[src/rtl/mem_wb_stage_pkg.sv]
// mem_wb_stage_pkg: EX bundle layout, memory size codes and stage payload types
package mem_wb_stage_pkg;
  localparam int EX_DATA = 107;
  localparam logic [1:0] MEM_SIZE_B = 2'b00;
  localparam logic [1:0] MEM_SIZE_H = 2'b01;
  localparam logic [1:0] MEM_SIZE_W = 2'b10;
  typedef struct packed {
    logic        mem_unsigned;
    logic [1:0]  mem_size;
    logic        mem_we;
    logic        mem_re;
    logic        rf_we;
    logic [4:0]  rd;
    logic [31:0] store_data;
    logic [31:0] alu_result;
    logic [31:0] pc;
  } ex_t;
  typedef struct packed {
    logic        mem_unsigned;
    logic [1:0]  mem_size;
    logic        mem_re;
    logic        rf_we;
    logic [4:0]  rd;
    logic [31:0] alu_result;
    logic [31:0] pc;
  } w_t;
  localparam int MEM_DATA = $bits(w_t);
endpackage

[src/rtl/mem_wb_stage_align.sv]
// mem_align: store strobe/data lane placement and load extraction with extension
module mem_align
  import mem_wb_stage_pkg::*;
(
  input  logic [1:0]  st_size,
  input  logic [1:0]  st_addr,
  input  logic [31:0] store_data,
  input  logic [1:0]  ld_size,
  input  logic        ld_unsigned,
  input  logic [1:0]  ld_addr,
  input  logic [31:0] rdata,
  output logic [3:0]  wstrb,
  output logic [31:0] wdata,
  output logic [31:0] load_value
);
  logic [7:0]  ld_b;
  logic [15:0] ld_h;
  always_comb begin
    wstrb = st_size == MEM_SIZE_B ? 4'b0001 << st_addr :
            st_size == MEM_SIZE_H ? 4'b0011 << st_addr : 4'b1111;
    wdata = st_size == MEM_SIZE_B ? {4{store_data[7:0]}} :
            st_size == MEM_SIZE_H ? {2{store_data[15:0]}} : store_data;
    ld_b = rdata[{ld_addr, 3'b000} +: 8];
    ld_h = ld_addr[1] ? rdata[31:16] : rdata[15:0];
    load_value = ld_size == MEM_SIZE_B ? {{24{~ld_unsigned & ld_b[7]}}, ld_b} :
                 ld_size == MEM_SIZE_H ? {{16{~ld_unsigned & ld_h[15]}}, ld_h} : rdata;
  end
endmodule

[src/rtl/mem_wb_stage.sv]
// mem_wb_stage: EX/MEM and MEM/WB registers with split-transaction data memory access
module mem_wb_stage
  import mem_wb_stage_pkg::*;
(
  input  logic               clk,
  input  logic               reset,
  input  logic               ex_to_mem_reg_valid,
  input  logic [EX_DATA-1:0] ex_data,
  output logic               ex_mem_reg_allow_in,
  output logic               data_req,
  output logic               data_wr,
  output logic [3:0]         data_wstrb,
  output logic [31:0]        data_addr,
  output logic [31:0]        data_wdata,
  input  logic               data_addr_ok,
  input  logic               data_data_ok,
  input  logic [31:0]        data_rdata,
  output logic [4:0]         wb_rd,
  output logic [31:0]        wb_wdata,
  output logic               wb_we,
  output logic [31:0]        debug_wb_pc
);
  ex_t         m;
  w_t          w;
  logic        m_valid;
  logic        w_valid;
  logic        w_pending;
  logic        m_is_mem;
  logic        m_ready_go;
  logic        w_ready_go;
  logic        w_allow_in;
  logic        m_to_w;
  logic [3:0]  st_wstrb;
  logic [31:0] ld_value;
  mem_align u_align (
    .st_size    (m.mem_size),
    .st_addr    (m.alu_result[1:0]),
    .store_data (m.store_data),
    .ld_size    (w.mem_size),
    .ld_unsigned(w.mem_unsigned),
    .ld_addr    (w.alu_result[1:0]),
    .rdata      (data_rdata),
    .wstrb      (st_wstrb),
    .wdata      (data_wdata),
    .load_value (ld_value)
  );
  always_comb begin
    m_is_mem = m.mem_re | m.mem_we;
    data_req = m_valid && m_is_mem && !w_pending;
    data_wr = data_req && m.mem_we;
    data_wstrb = data_wr ? st_wstrb : 4'b0000;
    data_addr = {m.alu_result[31:2], 2'b00};
    m_ready_go = !m_is_mem || (data_req && data_addr_ok);
    w_ready_go = !w_pending || data_data_ok;
    w_allow_in = !w_valid || w_ready_go;
    m_to_w = m_valid && m_ready_go && w_allow_in;
    ex_mem_reg_allow_in = !m_valid || (m_ready_go && w_allow_in);
    wb_we = w_valid && w_ready_go && w.rf_we && (w.rd != 5'd0);
    wb_rd = wb_we ? w.rd : 5'd0;
    wb_wdata = wb_we ? (w.mem_re ? ld_value : w.alu_result) : 32'd0;
    debug_wb_pc = wb_we ? w.pc : 32'd0;
  end
  always_ff @(posedge clk or posedge reset) begin
    if (reset) begin
      m_valid <= 1'b0;
      w_valid <= 1'b0;
      w_pending <= 1'b0;
      m <= '0;
      w <= '0;
    end else begin
      if (ex_mem_reg_allow_in) m_valid <= ex_to_mem_reg_valid;
      if (ex_mem_reg_allow_in && ex_to_mem_reg_valid) m <= ex_data;
      if (m_to_w) begin
        w_valid <= 1'b1;
        w_pending <= m_is_mem;
        w <= {m.mem_unsigned, m.mem_size, m.mem_re, m.rf_we, m.rd, m.alu_result, m.pc};
      end else if (w_ready_go) begin
        w_valid <= 1'b0;
        w_pending <= 1'b0;
      end
    end
  end
endmodule

[config.mk]
export PLATFORM = ihp-sg13g2
export DESIGN_NAME = mem_wb_stage
export DESIGN_NICKNAME = d
export VERILOG_FILES = /design/src/rtl/mem_wb_stage_pkg.sv /design/src/rtl/mem_wb_stage_align.sv /design/src/rtl/mem_wb_stage.sv
export SDC_FILE = /design/constraint.sdc
export NUM_CORES = 1
export LEC_CHECK = 0
export BUFFER_PORTS_ARGS = -buffer_cell sg13g2_buf_2
export CAP_MARGIN = 30
export CORE_MARGIN = 20
export CORE_UTILIZATION = 57
export CTS_CLUSTER_SIZE = 4
export DETAILED_ROUTE_END_ITERATION = 10
export GPL_TIMING_DRIVEN = 0
export PLACE_DENSITY = 0.88
export SLEW_MARGIN = 20
export SYNTH_ARGS = -nofsm -noshare
export SYNTH_HDL_FRONTEND = slang
export SYNTH_SLANG_ARGS = --single-unit
export TNS_END_PERCENT = 1
[constraint.sdc]
create_clock -name clk -period 7.1 [get_ports clk]
set_clock_uncertainty 0.1 [all_clocks]
set_input_delay 1.065 -clock clk [delete_from_list [all_inputs] [get_ports clk]]
set_output_delay 1.065 -clock clk [all_outputs]
set_load 0.02 [all_outputs]
[ihp-sg13g2_excerpts/config.mk]
# Excerpt of ihp-sg13g2/config.mk
# A value set with ?= is a default, which the design's own settings replace.
export DONT_USE_CELLS += \
sg13g2_lgcp_1 \
sg13g2_sighold \
sg13g2_slgcp_1 \
sg13g2_dfrbp_2
export IO_PLACER_V ?= Metal2
export IO_PLACER_H ?= Metal3
export CORE_MARGIN ?= 17.5
export PLACE_DENSITY ?= 0.65
export MIN_ROUTING_LAYER    ?= Metal2
export MAX_ROUTING_LAYER    ?= Metal5
[ihp-sg13g2_excerpts/tech.lef]
# Excerpt of ihp-sg13g2/lef/sg13g2_tech.lef
LAYER Metal2
  TYPE ROUTING ;
  DIRECTION VERTICAL ;
  PITCH 0.48 ;
  WIDTH 0.20 ;
END Metal2
LAYER Metal3
  TYPE ROUTING ;
  DIRECTION HORIZONTAL ;
  PITCH 0.42 ;
  WIDTH 0.20 ;
END Metal3
LAYER Metal4
  TYPE ROUTING ;
  DIRECTION VERTICAL ;
  PITCH 0.48 ;
  WIDTH 0.20 ;
END Metal4
LAYER Metal5
  TYPE ROUTING ;
  DIRECTION HORIZONTAL ;
  PITCH 0.42 ;
  WIDTH 0.20 ;
END Metal5
# Excerpt of ihp-sg13g2/lef/sg13g2_stdcell.lef
SITE CoreSite
  CLASS CORE ;
  SIZE 0.48 BY 3.78 ;
END CoreSite
[ihp-sg13g2_excerpts/setRC.tcl]
# Excerpt of ihp-sg13g2/setRC.tcl
# Resistance in kohm and capacitance in pF, per um of wire. Final timing uses extracted values instead.
set_layer_rc -layer Metal2 -resistance 2.53519E-03 -capacitance 1.69121E-04
set_layer_rc -layer Metal3 -resistance 1.54329E-03 -capacitance 1.82832E-04
set_layer_rc -layer Metal4 -resistance 6.31424E-04 -capacitance 1.66454E-04
set_layer_rc -layer Metal5 -resistance 6.84051E-04 -capacitance 8.57431E-05
set_wire_rc -signal -resistance 2.07259E-03 -capacitance 1.73072E-04
set_wire_rc -clock -resistance 2.48603E-03 -capacitance 1.44812E-04
[ihp-sg13g2_excerpts/cells.lib]
/* An excerpt, not the whole library; the values are those that the flow read. Cells: for some kinds
   of gate, the type with the most total area after synthesis of the first run. It also covers part
   of the worst setup path after synthesis of the first run. Delay tables are given for some arcs of
   that path, cut to the rows and columns near its slews and loads. Of an arc's conditions, only
   those that set its delay on the path are kept. The other tables are samples, cut to their first
   index points. Everything else is left out. */
/* ihp-sg13g2/lib/sg13g2_stdcell_typ_1p20V_25C.lib */
library (sg13g2_stdcell_typ_1p20V_25C) {
  delay_model : table_lookup;
  capacitive_load_unit (1,pf);
  leakage_power_unit : "1pW";
  time_unit : "1ns";
  voltage_unit : "1V";
  nom_temperature : 25;
  nom_voltage : 1.2;
  operating_conditions (sg13g2_stdcell_typ_1p20V_25C) {
    process : 1;
    temperature : 25;
    voltage : 1.2;
  }
  power_lut_template (POWER_7x7ds1) {
    variable_1 : input_transition_time;
    variable_2 : total_output_net_capacitance;
  }
  lu_table_template (TIMING_DELAY_7x7ds1) {
    variable_1 : input_net_transition;
    variable_2 : total_output_net_capacitance;
  }
  power_lut_template (passive_POWER_7x1ds1) {
    variable_1 : input_transition_time;
  }
  cell (sg13g2_dfrbpq_1) {
    area : 48.9888;
    cell_leakage_power : 510.516;
    pin (Q) {
      direction : "output";
      function : "IQ";
    }
    pin (CLK) {
      direction : "input";
      capacitance : 0.00276968;
      internal_power () {
        rise_power (passive_POWER_7x1ds1) {
          index_1 ("0.0186, 0.0966");
          values ( \
            "0.0110468, 0.0106605" \
          );
        }
      }
    }
    pin (D) {
      direction : "input";
      capacitance : 0.00141962;
    }
    pin (RESET_B) {
      direction : "input";
      capacitance : 0.00508666;
    }
    ff (IQ,IQN) {
      clear : "RESET_B'";
      clocked_on : "CLK";
      next_state : "D";
    }
  }
  cell (sg13g2_inv_4) {
    area : 10.8864;
    pin (Y) {
      direction : "output";
      function : "!(A)";
      timing () {
        related_pin : "A";
        timing_sense : negative_unate;
        timing_type : combinational;
        cell_rise (TIMING_DELAY_7x7ds1) {
          index_1 ("0.0186, 0.0966");
          index_2 ("0.001, 0.0936, 0.156");
          values ( \
            "0.01671, 0.0844096, 0.127816", \
            "0.031066, 0.126824, 0.17191" \
          );
        }
      }
    }
    pin (A) {
      direction : "input";
      capacitance : 0.0112211;
    }
  }
  cell (sg13g2_mux2_1) {
    area : 18.144;
    cell_leakage_power : 246.339;
    pin (X) {
      direction : "output";
      function : "(!S*A0)+(S*A1)";
      internal_power () {
        related_pin : "S";
        rise_power (POWER_7x7ds1) {
          index_1 ("0.0186, 0.0966, 0.174");
          index_2 ("0.001, 0.0234");
          values ( \
            "0.00907677, 0.00945737", \
            "0.00898543, 0.00934673", \
            "0.00895423, 0.00924473" \
          );
        }
      }
    }
    pin (A0) {
      direction : "input";
      capacitance : 0.00278055;
    }
    pin (A1) {
      direction : "input";
      capacitance : 0.00288461;
    }
    pin (S) {
      direction : "input";
      capacitance : 0.00505031;
    }
  }
  cell (sg13g2_nand2b_1) {
    area : 9.072;
    pin (Y) {
      direction : "output";
      function : "!(!A_N*B)";
      timing () {
        related_pin : "A_N";
        timing_sense : positive_unate;
        timing_type : combinational;
        cell_rise (TIMING_DELAY_7x7ds1) {
          index_1 ("0.0186, 0.0966");
          index_2 ("0.001, 0.0234");
          values ( \
            "0.0520899, 0.117563", \
            "0.0854411, 0.151485" \
          );
        }
      }
    }
    pin (A_N) {
      direction : "input";
      capacitance : 0.00224218;
    }
    pin (B) {
      direction : "input";
      capacitance : 0.00302537;
    }
  }
  cell (sg13g2_nor2b_2) {
    area : 12.7008;
    pin (Y) {
      direction : "output";
      function : "!(A+!B_N)";
      timing () {
        related_pin : "B_N";
        timing_sense : positive_unate;
        timing_type : combinational;
        cell_rise (TIMING_DELAY_7x7ds1) {
          index_1 ("0.0186, 0.0966");
          index_2 ("0.001, 0.0468");
          values ( \
            "0.0785573, 0.213982", \
            "0.116584, 0.252127" \
          );
        }
      }
    }
    pin (A) {
      direction : "input";
      capacitance : 0.00567165;
    }
    pin (B_N) {
      direction : "input";
      capacitance : 0.00268047;
    }
  }
  cell (sg13g2_o21ai_1) {
    area : 9.072;
    cell_leakage_power : 126.64;
    pin (Y) {
      direction : "output";
      function : "!((A1+A2)*B1)";
      timing () {
        related_pin : "B1";
        timing_sense : negative_unate;
        timing_type : combinational;
        when : "(!A1 * A2)";
        cell_fall (TIMING_DELAY_7x7ds1) {
          index_1 ("0.0186, 0.0966");
          index_2 ("0.001, 0.0234");
          values ( \
            "0.0305325, 0.125421", \
            "0.0513187, 0.164905" \
          );
        }
      }
    }
    pin (A1) {
      direction : "input";
      capacitance : 0.00337155;
    }
    pin (A2) {
      direction : "input";
      capacitance : 0.0033406;
    }
    pin (B1) {
      direction : "input";
      capacitance : 0.00320963;
    }
  }
}
Word level (Yosys, flattened, before mapping)
Index checks and enable logic that the tools add are counted.
- input port bits: 144
- register bits after elaboration: 184
- reduce and logical (&&, ||, !) cells: 23
- equality and inequality tests: 2
- multiplexer cells: 15
- shift-type cells: 3
- bitwise gates (word level): 4
- operators by type and width (cell ; number):
    $mux W32 ; 7
    $shiftx A32 B6 Y8 ; 1
    $mux W16 ; 1
    $mux W4 ; 3
    $logic_and A1 B1 Y1 ; 11
    $mux W5 ; 1
    $reduce_bool A5 Y1 ; 1
    $eq A2 B1 Y1 const B ; 2
    $logic_not A1 Y1 ; 4
    $logic_not A2 Y1 ; 2
    $logic_or A1 B1 Y1 ; 4
    $shl A1 B2 Y4 const A ; 1
    $shl A2 B2 Y4 const A ; 1
    $mux W1 ; 3
    $and A1 B1 Y1 ; 2
    $reduce_bool A2 Y1 ; 1
    $not A1 Y1 ; 1
    $or A1 B1 Y1 ; 1

Logic depth before layout (Yosys ltp)
Gate-level depths: netlist of the first run.
- depth in word-level cells: 8
- mapped depth: 7
- gate-level depth less buffers: 6

Hierarchy
From an unflattened synthesis of the first run, not the netlist that was laid out.
- cell total of the unflattened synthesis: 810
- area, all modules: 17124.3 um2
- by module, submodules not included (module ; cells each ; seq. area each (um2) ; area an instance (um2) ; instances):
    mem_wb_stage ; 599 ; 9013.9 ; 14818.2 ; 1
    mem_align ; 211 ; 0.0 ; 2306.1 ; 1

Least setup slack after synthesis of the first run
Ideal clock, no wire load.
- path kind: input to output
- start point: input port data_data_ok
- end point: output port wb_wdata[1]
- slack: 4138 ps
- arrival time: 1797 ps
- data required time: 5935 ps
- path buffers: 0
- stages: 6
- cell sequence: nand2b_1 > nor2b_2 > nand2_2 > inv_4 > o21ai_1 > nor4_1
- longest elaborated chain between the ends: 5
- RTL lines (what ; line ; source):
    start, declared ; mem_wb_stage.sv:16 ; input logic data_data_ok,
    $logic_or A1 B1 Y1 ; mem_wb_stage.sv:54 ; w_ready_go = !w_pending || data_data_ok;
    $logic_and A1 B1 Y1 (3 in series) ; mem_wb_stage.sv:58 ; wb_we = w_valid && w_ready_go && w.rf_we && (w.rd != 5'd0);
    $mux W32 ; mem_wb_stage.sv:60 ; wb_wdata = wb_we ? (w.mem_re ? ld_value : w.alu_result) : 32'd0;
    end, declared ; mem_wb_stage.sv:19 ; output logic [31:0] wb_wdata,
Every way passes these cells.

Worst setup path after layout of the first run
- start point: input port data_data_ok
- end point: output port wb_wdata[6]
Same word-level chain as after synthesis.

The excerpt's cells in the synthesized netlist of the first run
- instances and area (library cell ; number ; area of all instances (um2)):
    dfrbpq_1 ; 184 ; 9013.9
    mux2_1 ; 203 ; 3683.2
    o21ai_1 ; 52 ; 471.7
    nand2b_1 ; 7 ; 63.5
    nor2b_2 ; 1 ; 12.7
    inv_4 ; 1 ; 10.9
    types not in the excerpt (27) ; 311 ; 3271.2
    total ; 759 ; 16527.3

Worst setup path after synthesis of the first run, arc by arc
Ideal clock, no wire load.
- path kind: input to output
- arrival at the input port: 1.0650 ns
- arc by arc (library cell ; pins ; edge in and out ; input transition (ns) ; load capacitance (pF) ; cell delay (ns)):
    nand2b_1 ; A_N to Y ; rise to rise ; 0.0000 ; 0.0062 ; 0.0595
    nor2b_2 ; B_N to Y ; rise to rise ; 0.0460 ; 0.0186 ; 0.1441
    nand2_2 ; A to Y ; rise to fall ; 0.0975 ; 0.0138 ; 0.0828
    inv_4 ; A to Y ; fall to rise ; 0.0652 ; 0.0292 ; 0.0510
    o21ai_1 ; B1 to Y ; rise to fall ; 0.0446 ; 0.0030 ; 0.0466
    nor4_1 ; A to Y ; fall to rise ; 0.0363 ; 0.0200 ; 0.3480
- arrival time: 1.7969 ns
- data required time: 5.9350 ns
- slack: 4.1381 ns

==> impl_metrics.sql, run 1 <==
INSERT INTO impl_metrics (metric_group, metric, value, unit) VALUES
('run_status', 'result_of_the_run', 'complete, but fails checks', ''),
('run_status', 'violations_in_the_final_reports', 'fanout limit', ''),
('drt', 'viasPerCell', '6.020', ''),
('sta', 'fin_crit_sh', '51.98', '%'),
('sta', 'max_fanout_violation_count', '1', ''),
('power_and_ir_drop', 'max-vdd-ir-drop', '4.056', 'mV'),
('cells_and_area', 'utilization_after_layout', '75.01', '%'),
('synthesis', 'yosys-top-cells-area', 'sg13g2_dfrbpq_1 55%, sg13g2_mux2_1 22%, sg13g2_o21ai_1 2.9%', ''),
('sta', 'max_fclk', '271.0', 'MHz'),
('cts', 'clk_root_buffer_cell', 'sg13g2_buf_8', ''),
('place', 'placed_area', '0.01965', 'mm2'),
('worst_setup_path', 'timing.critical_path.from', 'data_data_ok', ''),
('cts', 'postCtsResizedCells', '0', ''),
('sta', 'hold_violations', '0', ''),
('sta', 'timing.final.setup_violations', '0', ''),
('drt', 'wl_metal3', '19150', 'um'),
('place', 'globalplace.congestion', '0.6094', ''),
('worst_setup_path', 'regToRegStartpoint', 'm[102]$_DFFE_PP0P_', ''),
('hold_path', 'hold_end', 'w[17]$_DFFE_PP0P_', ''),
('global_routing', 'grt_first_pass_wirelength', '59490', 'um'),
('cts', 'clkTransAtPathRegs', '30', 'ps'),
('cts', 'postCtsSetupRepairBufs', '0', ''),
('drt', 'drtPass1Iterations', '4', ''),
('floorplanning', 'initial_utilization', '58.48', '%'),
('synthesis', 'syn-instance-count', '759', ''),
('cells_and_area', 'post_route_cells_drive_above_1_share', '32.57', '%'),
('synthesis', 'proportion_of_synthesized_chip_area_in_sequential_cells', '54.54', '%'),
('floorplanning', 'rows', '44', ''),
('cts', 'tritoncts.num_buffers', '49', ''),
('place', 'port_buffers', '282', ''),
('sta', 'timing_max_transition_violations_final', '0', ''),
('drt', 'postRouteWirelength', '40710', 'um'),
('cells_and_area', 'multi_input_area', '0.006234', 'mm2'),
('cts', 'clk_latency', '370', 'ps'),
('worst_setup_path', 'critPathArrivalTime', '2530', 'ps'),
('floorplanning', 'tap-cell-count', '0', ''),
('worst_setup_path', 'r2r_cells', '8', ''),
('sta', 'final.min_clock_period', '3691', 'ps'),
('synthesis', 'post_synth_top_cells', '203 x sg13g2_mux2_1, 184 x sg13g2_dfrbpq_1, 55 x sg13g2_buf_1', ''),
('drt', 'wl_per_cell', '34.61', 'um'),
('cts', 'tritoncts', 'done', ''),
('job', 'cap_violations', '0', ''),
('cts', 'clk_buf_depth', '3', ''),
('cells_and_area', 'area_added_between_synthesis_and_finish', '28.27', '%'),
('drt', 'drt-metal2-wl', '20450', 'um'),
('worst_setup_path', 'timing.critical_path.fanout_max', '8', ''),
('hold_path', 'worst_hold_path_type', 'reg2reg', ''),
('power_and_ir_drop', 'p_leak', '637.2', 'nW'),
('synthesis', 'netlist.area_leader.share', '54.54', '%'),
('floorplanning', 'core_region_area', '0.02826', 'mm2'),
('cts', 'ctsHoldBuffers', '0', ''),
('power_and_ir_drop', 'power_density', '247.8', 'mW/mm2'),
('synthesis', 'synth_flop_cell', 'sg13g2_dfrbpq_1', ''),
('cts', 'cts_h_tree_lvls', '5', ''),
('global_routing', 'grt.overflow.total', '0', ''),
('sta', 'timing_worst_slew_pin_value', '477.3', 'ps'),
('floorplanning', 'chipWidth', '210.3', 'um'),
('synthesis', 'post-synth-top-area-cell', 'sg13g2_dfrbpq_1', ''),
('sta', 'rsz0062_at_grt', 'false', ''),
('global_routing', 'grt_pass1_vias', '7555', ''),
('hold_path', 'worstHoldPathCells', '1', ''),
('worst_setup_path', 'capturing_point_of_the_worst_reg2reg_path', 'w[53]$_DFFE_PP0P_', ''),
('synthesis', 'post_synth.cell_area_avg', '21.78', 'um2'),
('cells_and_area', 'antenna_cells', '0', ''),
('worst_setup_path', 'r2r_slack', '5060', 'ps'),
('worst_setup_path', 'worst-endpoint-required', '5930', 'ps'),
('cells_and_area', 'layout.nets', '1314', ''),
('floorplanning', 'pin_count', '285', ''),
('global_routing', 'global_route.usage.total', '11.97', '%'),
('global_routing', 'antenna_violations_before_repair', '0', ''),
('synthesis', 'synth_most_common_cell', 'sg13g2_mux2_1', '');
cell type report:
class | count | area share (%)
plain buffers | 91 | 5.589
clock buffers | 49 | 7.095
clock inverters | 8 | 0.2054
inverters | 15 | 0.4108
multi-input cells | 468 | 29.41
flip-flops and latches | 184 | 42.52
tie cells | 2 | 0.06847
repair buffers | 359 | 14.70
cell families after synthesis:
| kind of cell | count (synthesis) | share of synthesized area, % |
|---|---|---|
| muxes | 210 | 23.24 |
| DFF | 184 | 54.54 |
| and+or+nand+nor | 148 | 7.915 |
| AOI/OAI and AO/OA | 110 | 6.564 |
| buffers and inverters | 106 | 7.696 |
| other | 1 | 0.04391 |
critical path: stages:
cell and delay (ps):
sg13g2_buf_2 60, sg13g2_nand2b_1 80, sg13g2_nor2b_2 200, sg13g2_nand2_2 130
sg13g2_inv_4 60, sg13g2_buf_1 210, sg13g2_buf_2 160, sg13g2_buf_1 190
sg13g2_o21ai_1 100, sg13g2_a21oi_1 130, sg13g2_buf_2 140
sequential cells by signal (all words and copies together), names as in the netlist:
name       count
w_pending      1
data_addr     30
w_valid        1
w             74
m             77
m_valid        1
worst max path at each step:
stage | endpoint | slack [ps] | cells past startpoint
2_1_floorplan | data_addr[10]$_DFFE_PP0P_ | 2600 | 1
4_1_cts | wb_wdata[6] | 3380 | 11
3_5_place_dp | wb_wdata[6] | 3410 | 11
5_1_grt | wb_wdata[6] | 3250 | 11
3_3_place_gp | data_addr[24]$_DFFE_PP0P_ | 1460 | 2
6_report | wb_wdata[6] | 3410 | 11
through the flow:
step	power (mW)	hold WS (ps)	setup WS (ps)	std cells
2_1_floorplan	3.578	184.0	2604	760
3_3_place_gp	4.131	201.5	1461	1042
3_5_place_dp	4.237	206.3	3413	1119
4_1_cts	5.254	215.2	3384	1176
5_1_grt	5.462	221.4	3249	1176
6_report	5.252	214.0	3409	1176
power by group:
part	total [mW]	switching (mW)	internal (mW)
Clock	1.00	0.332	0.672
Sequential	2.35	0.223	2.12
Combinational	1.90	0.926	0.976
Total	5.25	1.48	3.77
per-layer routing:
metal | GRT usage, % | part of all wire [%] | vias to the layer above
Metal3 | 19.82 | 47 | 170
Metal1 | - | - | 3594
Metal2 | 28.73 | 50 | 3316
Metal4 | 0.3092 | 2.7 | 0
Metal5 | 0 | 0 | -
placed cells by master, fill, tap and decap left out:
cell type	count
sg13g2_buf_8	46
sg13g2_inv_4	1
sg13g2_nand2_2	1
sg13g2_o21ai_1	52
sg13g2_nor3_1	2
sg13g2_buf_4	3
sg13g2_a21oi_1	39
sg13g2_and2_1	43
sg13g2_nand3_1	8
sg13g2_inv_1	22
sg13g2_mux4_1	1
sg13g2_a22oi_1	3
sg13g2_buf_1	132
sg13g2_or3_1	5
sg13g2_nand2b_1	7
sg13g2_mux2_1	203
sg13g2_mux2_2	6
sg13g2_nor2_1	10
sg13g2_nor4_1	3
sg13g2_a21o_1	3
sg13g2_nor2b_1	26
sg13g2_a21oi_2	3
sg13g2_or2_1	1
sg13g2_a221oi_1	10
sg13g2_tielo	2
sg13g2_nor2b_2	1
sg13g2_buf_16	23
sg13g2_nand2_1	34
sg13g2_nand4_1	3
sg13g2_buf_2	295
sg13g2_nor2_2	3
sg13g2_nand2b_2	1
sg13g2_dfrbpq_1	184
Note: power is estimated with default switching activity, not from simulation.
==> run 2: changes to the inputs <==
--- a/config.mk
+++ b/config.mk
@@ -8,11 +8,11 @@
 export BUFFER_PORTS_ARGS = -buffer_cell sg13g2_buf_2
 export CAP_MARGIN = 30
 export CORE_MARGIN = 20
-export CORE_UTILIZATION = 57
+export CORE_UTILIZATION = 53
 export CTS_CLUSTER_SIZE = 4
 export DETAILED_ROUTE_END_ITERATION = 10
 export GPL_TIMING_DRIVEN = 0
-export PLACE_DENSITY = 0.88
+export PLACE_DENSITY = 0.82
 export SLEW_MARGIN = 20
 export SYNTH_ARGS = -nofsm -noshare
 export SYNTH_HDL_FRONTEND = slang
==> constraint.sdc (replaced) <==
create_clock -name clk -period 3.5 [get_ports clk]
set_clock_uncertainty 0.1 [all_clocks]
set_input_delay 0.525 -clock clk [delete_from_list [all_inputs] [get_ports clk]]
set_output_delay 0.525 -clock clk [all_outputs]
set_load 0.02 [all_outputs]
==> run 2 against run 1 <==
Net effect: the flow still finishes with violations (fanout limit); combinational power rose by 100%; via count increased by 0.17%; worst hold slack gained 0.50 ps.
==> impl_metrics.sql, run 2 (same netlist as run 1, synthesis figures left out) <==
INSERT INTO impl_metrics (metric_group, metric, value, unit) VALUES
('job', 'cap_violations', '0', ''),
('place', 'place_hpwl', '32570', 'um'),
('worst_setup_path', 'crit_path_top_delay_cell', 'sg13g2_buf_1', ''),
('hold_path', 'worstHoldStart', 'm[24]$_DFFE_PP0P_', ''),
('floorplanning', 'fp.dieArea', '0.04691', 'mm2'),
('cts', 'tritoncts.num_buffers', '49', ''),
('cells_and_area', 'final_cell_mix', '295 x sg13g2_buf_2, 203 x sg13g2_mux2_1, 184 x sg13g2_dfrbpq_1', ''),
('sta', 'fin_crit_sh', '73.53', '%'),
('drt', 'drtPass1Iterations', '5', ''),
('sta', 'relSlewSlack', '79.39', '%'),
('floorplanning', 'chipWidth', '216.6', 'um'),
('sta', 'max_fclk', '388.6', 'MHz'),
('cts', 'clock-sinks', '184', ''),
('power_and_ir_drop', 'clock_power_share', '19.1', '%'),
('global_routing', 'grt_max_degree', '17', ''),
('worst_setup_path', 'setup_crit_start_kind', 'input pin', ''),
('cts', 'clk_root_buffer_cell', 'sg13g2_buf_8', ''),
('sta', 'timing_max_transition_violations_final', '0', ''),
('worst_setup_path', 'critPathArrivalTime', '1950', 'ps'),
('hold_path', 'worst_hold_path_type', 'reg2reg', ''),
('worst_setup_path', 'timing.critical_path.from', 'data_data_ok', ''),
('worst_setup_path', 'timing.critical_path.fanout_max', '8', ''),
('cells_and_area', 'fin_cells', '1176', ''),
('sta', 'hold_violations', '0', ''),
('global_routing', 'global_route.usage.total', '11.28', '%'),
('power_and_ir_drop', 'p_seq_share', '44.8', '%'),
('sta', 'rsz0062_at_grt', 'false', ''),
('floorplanning', 'initial_utilization', '53.96', '%'),
('cts', 'cts_h_tree_lvls', '5', ''),
('worst_setup_path', 'regToRegStartpoint', 'm[103]$_DFFE_PP0P_', ''),
('cts', 'ctsHoldBuffers', '0', ''),
('power_and_ir_drop', 'fraction_of_power_spent_switching_nets', '27.85', '%'),
('cells_and_area', 'most_flop_heavy_register', 'm', ''),
('power_and_ir_drop', 'total_switching_power', '2.954', 'mW'),
('cells_and_area', 'layout.nets', '1314', ''),
('cells_and_area', 'area_added_between_synthesis_and_finish', '28.28', '%'),
('cts', 'clk_buf_depth', '3', ''),
('floorplanning', 'pin_count', '285', ''),
('worst_setup_path', 'worstPathBufferInverterCount', '6', ''),
('run_status', 'result_of_the_run', 'complete, but fails checks', ''),
('drt', 'wl_per_cell', '34.22', 'um'),
('worst_setup_path', 'worst_path_largest_cell_delay', '240', 'ps'),
('sta', 'max_fanout_violation_count', '1', ''),
('place', 'globalplace.congestion', '0.6181', ''),
('floorplanning', 'tap-cell-count', '0', ''),
('drt', 'viasPerCell', '6.031', ''),
('sta', 'final.min_clock_period', '2573', 'ps'),
('sta', 'timing.final.setup_violations', '0', ''),
('drt', 'dr_total_vias', '7092', ''),
('cells_and_area', 'antenna_cells', '0', ''),
('place', 'port_buffers', '282', ''),
('cells_and_area', 'post_route_cells_drive_above_1_share', '32.65', '%'),
('floorplanning', 'core_region_area', '0.03063', 'mm2'),
('cts', 'postCtsResizedCells', '0', ''),
('worst_setup_path', 'worst-endpoint-required', '2870', 'ps'),
('power_and_ir_drop', 'comb_power_share', '36.1', '%'),
('place', 'post-place-cells', '1119', ''),
('worst_setup_path', 'most_frequent_cell_on_critical_path', 'sg13g2_buf_2', ''),
('worst_setup_path', 'crit_chain', 'buf_2 > nand2b_1 > nor2b_2 > nand2_2 > inv_4 > buf_1 > buf_2 > buf_1 > o21ai_1 > a21oi_1 > buf_2', ''),
('cts', 'postCtsSetupRepairBufs', '0', ''),
('floorplanning', 'die_height', '216.6', 'um'),
('worst_setup_path', 'critical_path.endpoint_type', 'output port', ''),
('cts', 'clkTransAtPathRegs', '30', 'ps'),
('global_routing', 'grt_first_pass_wirelength', '59160', 'um'),
('floorplanning', 'rows', '46', ''),
('global_routing', 'grt_pass1_vias', '7449', ''),
('drt', 'ant_nets', '0', ''),
('worst_setup_path', 'path_delay_family', 'buffers and inverters', ''),
('power_and_ir_drop', 'max-vdd-ir-drop', '4.299', 'mV'),
('sta', 'totalNegativeSetupSlack', '0', 'ps'),
('power_and_ir_drop', 'cell_internal_power_dissipation', '7.651', 'mW'),
('global_routing', 'antenna_violations_before_repair', '0', ''),
('cts', 'clk_latency', '370', 'ps'),
('cells_and_area', 'flip_flop_count_of_the_largest_register_after_layout', '77', ''),
('cells_and_area', 'final_common_cell', 'sg13g2_buf_2', ''),
('run_status', 'violations_in_the_final_reports', 'fanout limit', ''),
('power_and_ir_drop', 'power_density', '500.2', 'mW/mm2'),
('global_routing', 'grt.overflow.total', '0', ''),
('worst_setup_path', 'criticalPathCategory', 'in2out', ''),
('sta', 'timing_worst_slew_pin_value', '516.7', 'ps'),
('drt', 'drt-initial-drc-count', '331', ''),
('power_and_ir_drop', 'p_leak', '769.8', 'nW'),
('drt', 'residual_drc_count', '0', ''),
('cts', 'tritoncts', 'done', ''),
('drt', 'postRouteWirelength', '40240', 'um');
## run 2: changes by cell type in the layout (fill, tap and decap cells not counted)
cell,previous run,this run
sg13g2_inv_1,22,21
sg13g2_inv_2,0,1
## run 2: area by class of cell
type / instances / area, um2
multi-input cells: 468 / 6234
clock inverters: 8 / 43.55
flip-flops and latches: 184 / 9014
clock buffers: 49 / 1504
fillers: 1386 / 9429
repair buffers: 359 / 3117
plain buffers: 91 / 1185
tie cells: 2 / 14.52
inverters: 15 / 88.91
## run 2: worst paths after layout
check	slack, ps	endpoint	cells past startpoint
min in group asynchronous	460	w[69]$_DFFE_PP0P_	3
hold / removal	210	w[24]$_DFFE_PP0P_	1
max in group asynchronous	1960	m[98]$_DFFE_PP0P_	6
setup reg to reg	1440	w[46]$_DFFE_PP0P_	8
setup / recovery	930	wb_wdata[28]	11
hold reg to reg	210	w[24]$_DFFE_PP0P_	1
## run 2: power groups by stage
stage / logic [mW] / registers [mW] / clock network [mW]
2_1_floorplan: 2.63 / 4.60 / 0
3_3_place_gp: 3.61 / 4.76 / 0
3_5_place_dp: 3.83 / 4.77 / 0
4_1_cts: 3.85 / 4.75 / 2.04
5_1_grt: 4.11 / 4.84 / 2.13
6_report: 3.83 / 4.75 / 2.03
## run 2: worst reg2reg max path: stages, from the launching register on
cell             delay, ps
sg13g2_dfrbpq_1        200
sg13g2_nor2_2          140
sg13g2_o21ai_1         130
sg13g2_nor2_2          180
sg13g2_buf_16          130
sg13g2_buf_1           410
sg13g2_buf_16          190
sg13g2_buf_1           250
sg13g2_mux2_1          230
## run 2: metrics by stage
step / setup WS (ps) / cell area, um2 / util, % / power, mW / hold WS (ps)
CTS: 851.4 / 21200 / 69.22 / 10.64 / 206.5
finish: 926.6 / 21200 / 69.22 / 10.61 / 214.5
global route: 723.9 / 21200 / 69.22 / 11.07 / 204.3
detailed placement: 857.1 / 19650 / 64.16 / 8.597 / 209.0
floorplan: 1079 / 16540 / - / 7.236 / 184.0
global placement: 427.3 / 19090 / 62.34 / 8.369 / 203.2
## run 2: per-layer routing
| layer | track usage [%] | wire (um) |
|---|---|---|
| Metal4 | 0.2616 | 1339 |
| Metal5 | 0 | 0 |
| Metal3 | 18.80 | 19080 |
| Metal2 | 26.93 | 19830 |
==> run 3: changes to the inputs <==
==> constraint.sdc (replaced) <==
create_clock -name clk -period 2.6 [get_ports clk]
set_clock_uncertainty 0.1 [all_clocks]
set_input_delay 0.39 -clock clk [delete_from_list [all_inputs] [get_ports clk]]
set_output_delay 0.39 -clock clk [all_outputs]
set_load 0.02 [all_outputs]
==> run 3 against run 2 <==
Net effect: the run still ends with fanout limit unresolved; wire length about the same; critical path depth fell by 1; final cell count is the same; non-clock buffer count stayed put; die area stayed put; clock-buffer cell count did not move.
==> impl_metrics.sql, run 3 (same netlist as run 1, synthesis figures left out) <==
INSERT INTO impl_metrics (metric_group, metric, value, unit) VALUES
('run_status', 'result_of_the_run', 'complete, but fails checks', ''),
('run_status', 'violations_in_the_final_reports', 'fanout limit', ''),
('power_and_ir_drop', 'fraction_of_power_spent_switching_nets', '27.87', '%'),
('cts', 'postCtsSetupRepairBufs', '0', ''),
('place', 'placed_area', '0.01965', 'mm2'),
('worst_setup_path', 'worstPathBufferInverterCount', '5', ''),
('worst_setup_path', 'critPathArrivalTime', '1820', 'ps'),
('drt', 'viasPerCell', '6.038', ''),
('cells_and_area', 'layout.area.seq', '0.009014', 'mm2'),
('cells_and_area', 'antenna_cells', '0', ''),
('cells_and_area', 'utilization_after_layout', '69.22', '%'),
('floorplanning', 'die_height', '216.6', 'um'),
('worst_setup_path', 'crit_path_top_delay_cell', 'sg13g2_dfrbpq_1', ''),
('worst_setup_path', 'setup_crit_start_kind', 'flop', ''),
('hold_path', 'worst_hold_path_type', 'in2reg', ''),
('sta', 'fin_worst_hold_slack', '90.37', 'ps'),
('cells_and_area', 'fin_cells', '1176', ''),
('drt', 'residual_drc_count', '0', ''),
('cts', 'tritoncts.num_buffers', '49', ''),
('worst_setup_path', 'worst_path_largest_cell_delay', '200', 'ps'),
('floorplanning', 'rows', '46', ''),
('floorplanning', 'fp.dieArea', '0.04691', 'mm2'),
('worst_setup_path', 'r2r_slack', '540', 'ps'),
('sta', 'timing_max_transition_violations_final', '0', ''),
('worst_setup_path', 'critical_path.endpoint_type', 'output port', ''),
('power_and_ir_drop', 'power', '14.28', 'mW'),
('sta', 'final.min_clock_period', '2313', 'ps'),
('sta', 'hold_violations', '0', ''),
('cts', 'clk_root_buffer_cell', 'sg13g2_buf_8', ''),
('drt', 'drt-initial-drc-count', '332', ''),
('global_routing', 'antenna_violations_before_repair', '0', ''),
('place', 'dp_worst_setup_slack', '227.1', 'ps'),
('sta', 'relSlewSlack', '79.39', '%'),
('place', 'place_hpwl', '32570', 'um'),
('floorplanning', 'pin_count', '285', ''),
('cts', 'clk_buf_depth', '3', ''),
('cells_and_area', 'final_common_cell', 'sg13g2_buf_2', ''),
('cells_and_area', 'final_cell_mix', '296 x sg13g2_buf_2, 203 x sg13g2_mux2_1, 184 x sg13g2_dfrbpq_1', ''),
('sta', 'rsz0062_at_grt', 'false', ''),
('worst_setup_path', 'worst-endpoint-required', '2110', 'ps'),
('cells_and_area', 'layout.nets', '1314', ''),
('sta', 'fin_crit_sh', '88.98', '%'),
('cells_and_area', 'multi_input_area', '0.006234', 'mm2'),
('drt', 'wl_per_cell', '34.22', 'um'),
('floorplanning', 'chipWidth', '216.6', 'um'),
('worst_setup_path', 'most_frequent_cell_on_critical_path', 'sg13g2_buf_2', ''),
('sta', 'max_fclk', '432.3', 'MHz'),
('job', 'cap_violations', '0', ''),
('floorplanning', 'initial_utilization', '53.96', '%'),
('worst_setup_path', 'criticalPathCategory', 'reg2out', ''),
('place', 'globalplace.congestion', '0.6181', ''),
('global_routing', 'grt_max_degree', '17', ''),
('global_routing', 'grt_pass1_vias', '7449', ''),
('sta', 'postLayoutSetupSlackWorst', '286.5', 'ps'),
('drt', 'ant_nets', '0', ''),
('place', 'post-place-cells', '1119', ''),
('sta', 'timing.final.setup_violations', '0', ''),
('drt', 'wl_metal4', '1316', 'um'),
('cts', 'clk_latency', '370', 'ps'),
('worst_setup_path', 'crit_chain', 'nand2b_1 > nor2b_2 > nand2_2 > inv_4 > buf_2 > buf_2 > buf_1 > o21ai_1 > a21oi_1 > buf_2', ''),
('power_and_ir_drop', 'p_seq_share', '44.8', '%'),
('sta', 'timing_worst_slew_pin_value', '516.8', 'ps'),
('global_routing', 'grt.overflow.total', '0', ''),
('cts', 'clock-sinks', '184', ''),
('sta', 'max_fanout_violation_count', '1', ''),
('power_and_ir_drop', 'p_leak', '769.8', 'nW'),
('drt', 'drt-metal2-wl', '19830', 'um'),
('cells_and_area', 'most_flop_heavy_register', 'm', ''),
('power_and_ir_drop', 'total_switching_power', '3.979', 'mW'),
('power_and_ir_drop', 'power_density', '673.5', 'mW/mm2'),
('power_and_ir_drop', 'clock_power_share', '19.1', '%'),
('cells_and_area', 'flip_flop_count_of_the_largest_register_after_layout', '77', ''),
('global_routing', 'grt_first_pass_wirelength', '59160', 'um'),
('worst_setup_path', 'timing.critical_path.fanout_max', '8', ''),
('floorplanning', 'core_region_area', '0.03063', 'mm2'),
('power_and_ir_drop', 'comb_power_share', '36.1', '%'),
('floorplanning', 'tap-cell-count', '0', ''),
('global_routing', 'global_route.usage.total', '11.28', '%'),
('drt', 'top_layer', 'Metal5', ''),
('power_and_ir_drop', 'max-vdd-ir-drop', '5.787', 'mV'),
('cts', 'clkTransAtPathRegs', '30', 'ps'),
('cells_and_area', 'post_route_cells_drive_above_1_share', '32.74', '%'),
('drt', 'drtPass1Iterations', '5', ''),
('cells_and_area', 'layout.cell_area.non_filler', '0.02120', 'mm2'),
('drt', 'wl_metal3', '19100', 'um'),
('cts', 'postCtsResizedCells', '0', ''),
('cells_and_area', 'fillerInstances', '1385', ''),
('sta', 'totalNegativeSetupSlack', '0', 'ps'),
('cts', 'cts_h_tree_lvls', '5', ''),
('cts', 'ctsHoldBuffers', '0', ''),
('cts', 'tritoncts', 'done', ''),
('power_and_ir_drop', 'cell_internal_power_dissipation', '10.30', 'mW'),
('drt', 'postRouteWirelength', '40250', 'um'),
('worst_setup_path', 'path_delay_family', 'buffers and inverters', ''),
('place', 'port_buffers', '282', ''),
('cells_and_area', 'area_added_between_synthesis_and_finish', '28.29', '%'),
('drt', 'dr_total_vias', '7101', '');
[run 3: changes by cell type in the layout (fill, tap and decap cells not counted)]
cell	previous run	this run
sg13g2_buf_1	132	131
sg13g2_buf_2	295	296
[run 3: power by group through the flow]
stage | Combinational, mW | Sequential (mW) | Clock, mW
2_1_floorplan | 3.55 | 6.19 | 0
3_3_place_gp | 4.86 | 6.41 | 0
3_5_place_dp | 5.15 | 6.42 | 0
4_1_cts | 5.18 | 6.40 | 2.74
5_1_grt | 5.53 | 6.52 | 2.86
6_report | 5.16 | 6.39 | 2.73
[run 3: final timing paths]
path	depth (start not counted)	end	start
hold / removal	2	m_valid$_DFFE_PP0P_	ex_to_mem_reg_valid
setup / recovery	10	wb_wdata[28]	w_pending$_DFFE_PP0P_
min in group asynchronous	3	w[69]$_DFFE_PP0P_	reset
max in group asynchronous	6	m[98]$_DFFE_PP0P_	reset
setup reg to reg	8	w[46]$_DFFE_PP0P_	m[103]$_DFFE_PP0P_
hold reg to reg	1	w[24]$_DFFE_PP0P_	m[24]$_DFFE_PP0P_
[run 3: cell type report]
cell class / instances / share of cell area (%)
Buffer: 91 / 5.588
Clock buffer: 49 / 7.094
Clock inverter: 8 / 0.2054
Inverter: 15 / 0.4193
Multi-Input combinational cell: 468 / 29.40
Sequential cell: 184 / 42.51
Tie cell: 2 / 0.06846
Timing Repair Buffer: 359 / 14.71
[run 3: worst register-to-register path, stage by stage (launching register included)]
cell,delay (ps)
sg13g2_dfrbpq_1,200
sg13g2_nor2_2,140
sg13g2_o21ai_1,130
sg13g2_nor2_2,180
sg13g2_buf_16,130
sg13g2_buf_1,410
sg13g2_buf_16,190
sg13g2_buf_1,250
sg13g2_mux2_1,230
[run 3: layer usage]
layer	global-route usage [%]	vias up
Metal5	0	-
Metal4	0.2616	2
Metal3	18.80	187
Metal2	26.93	3322
Metal1	-	3590
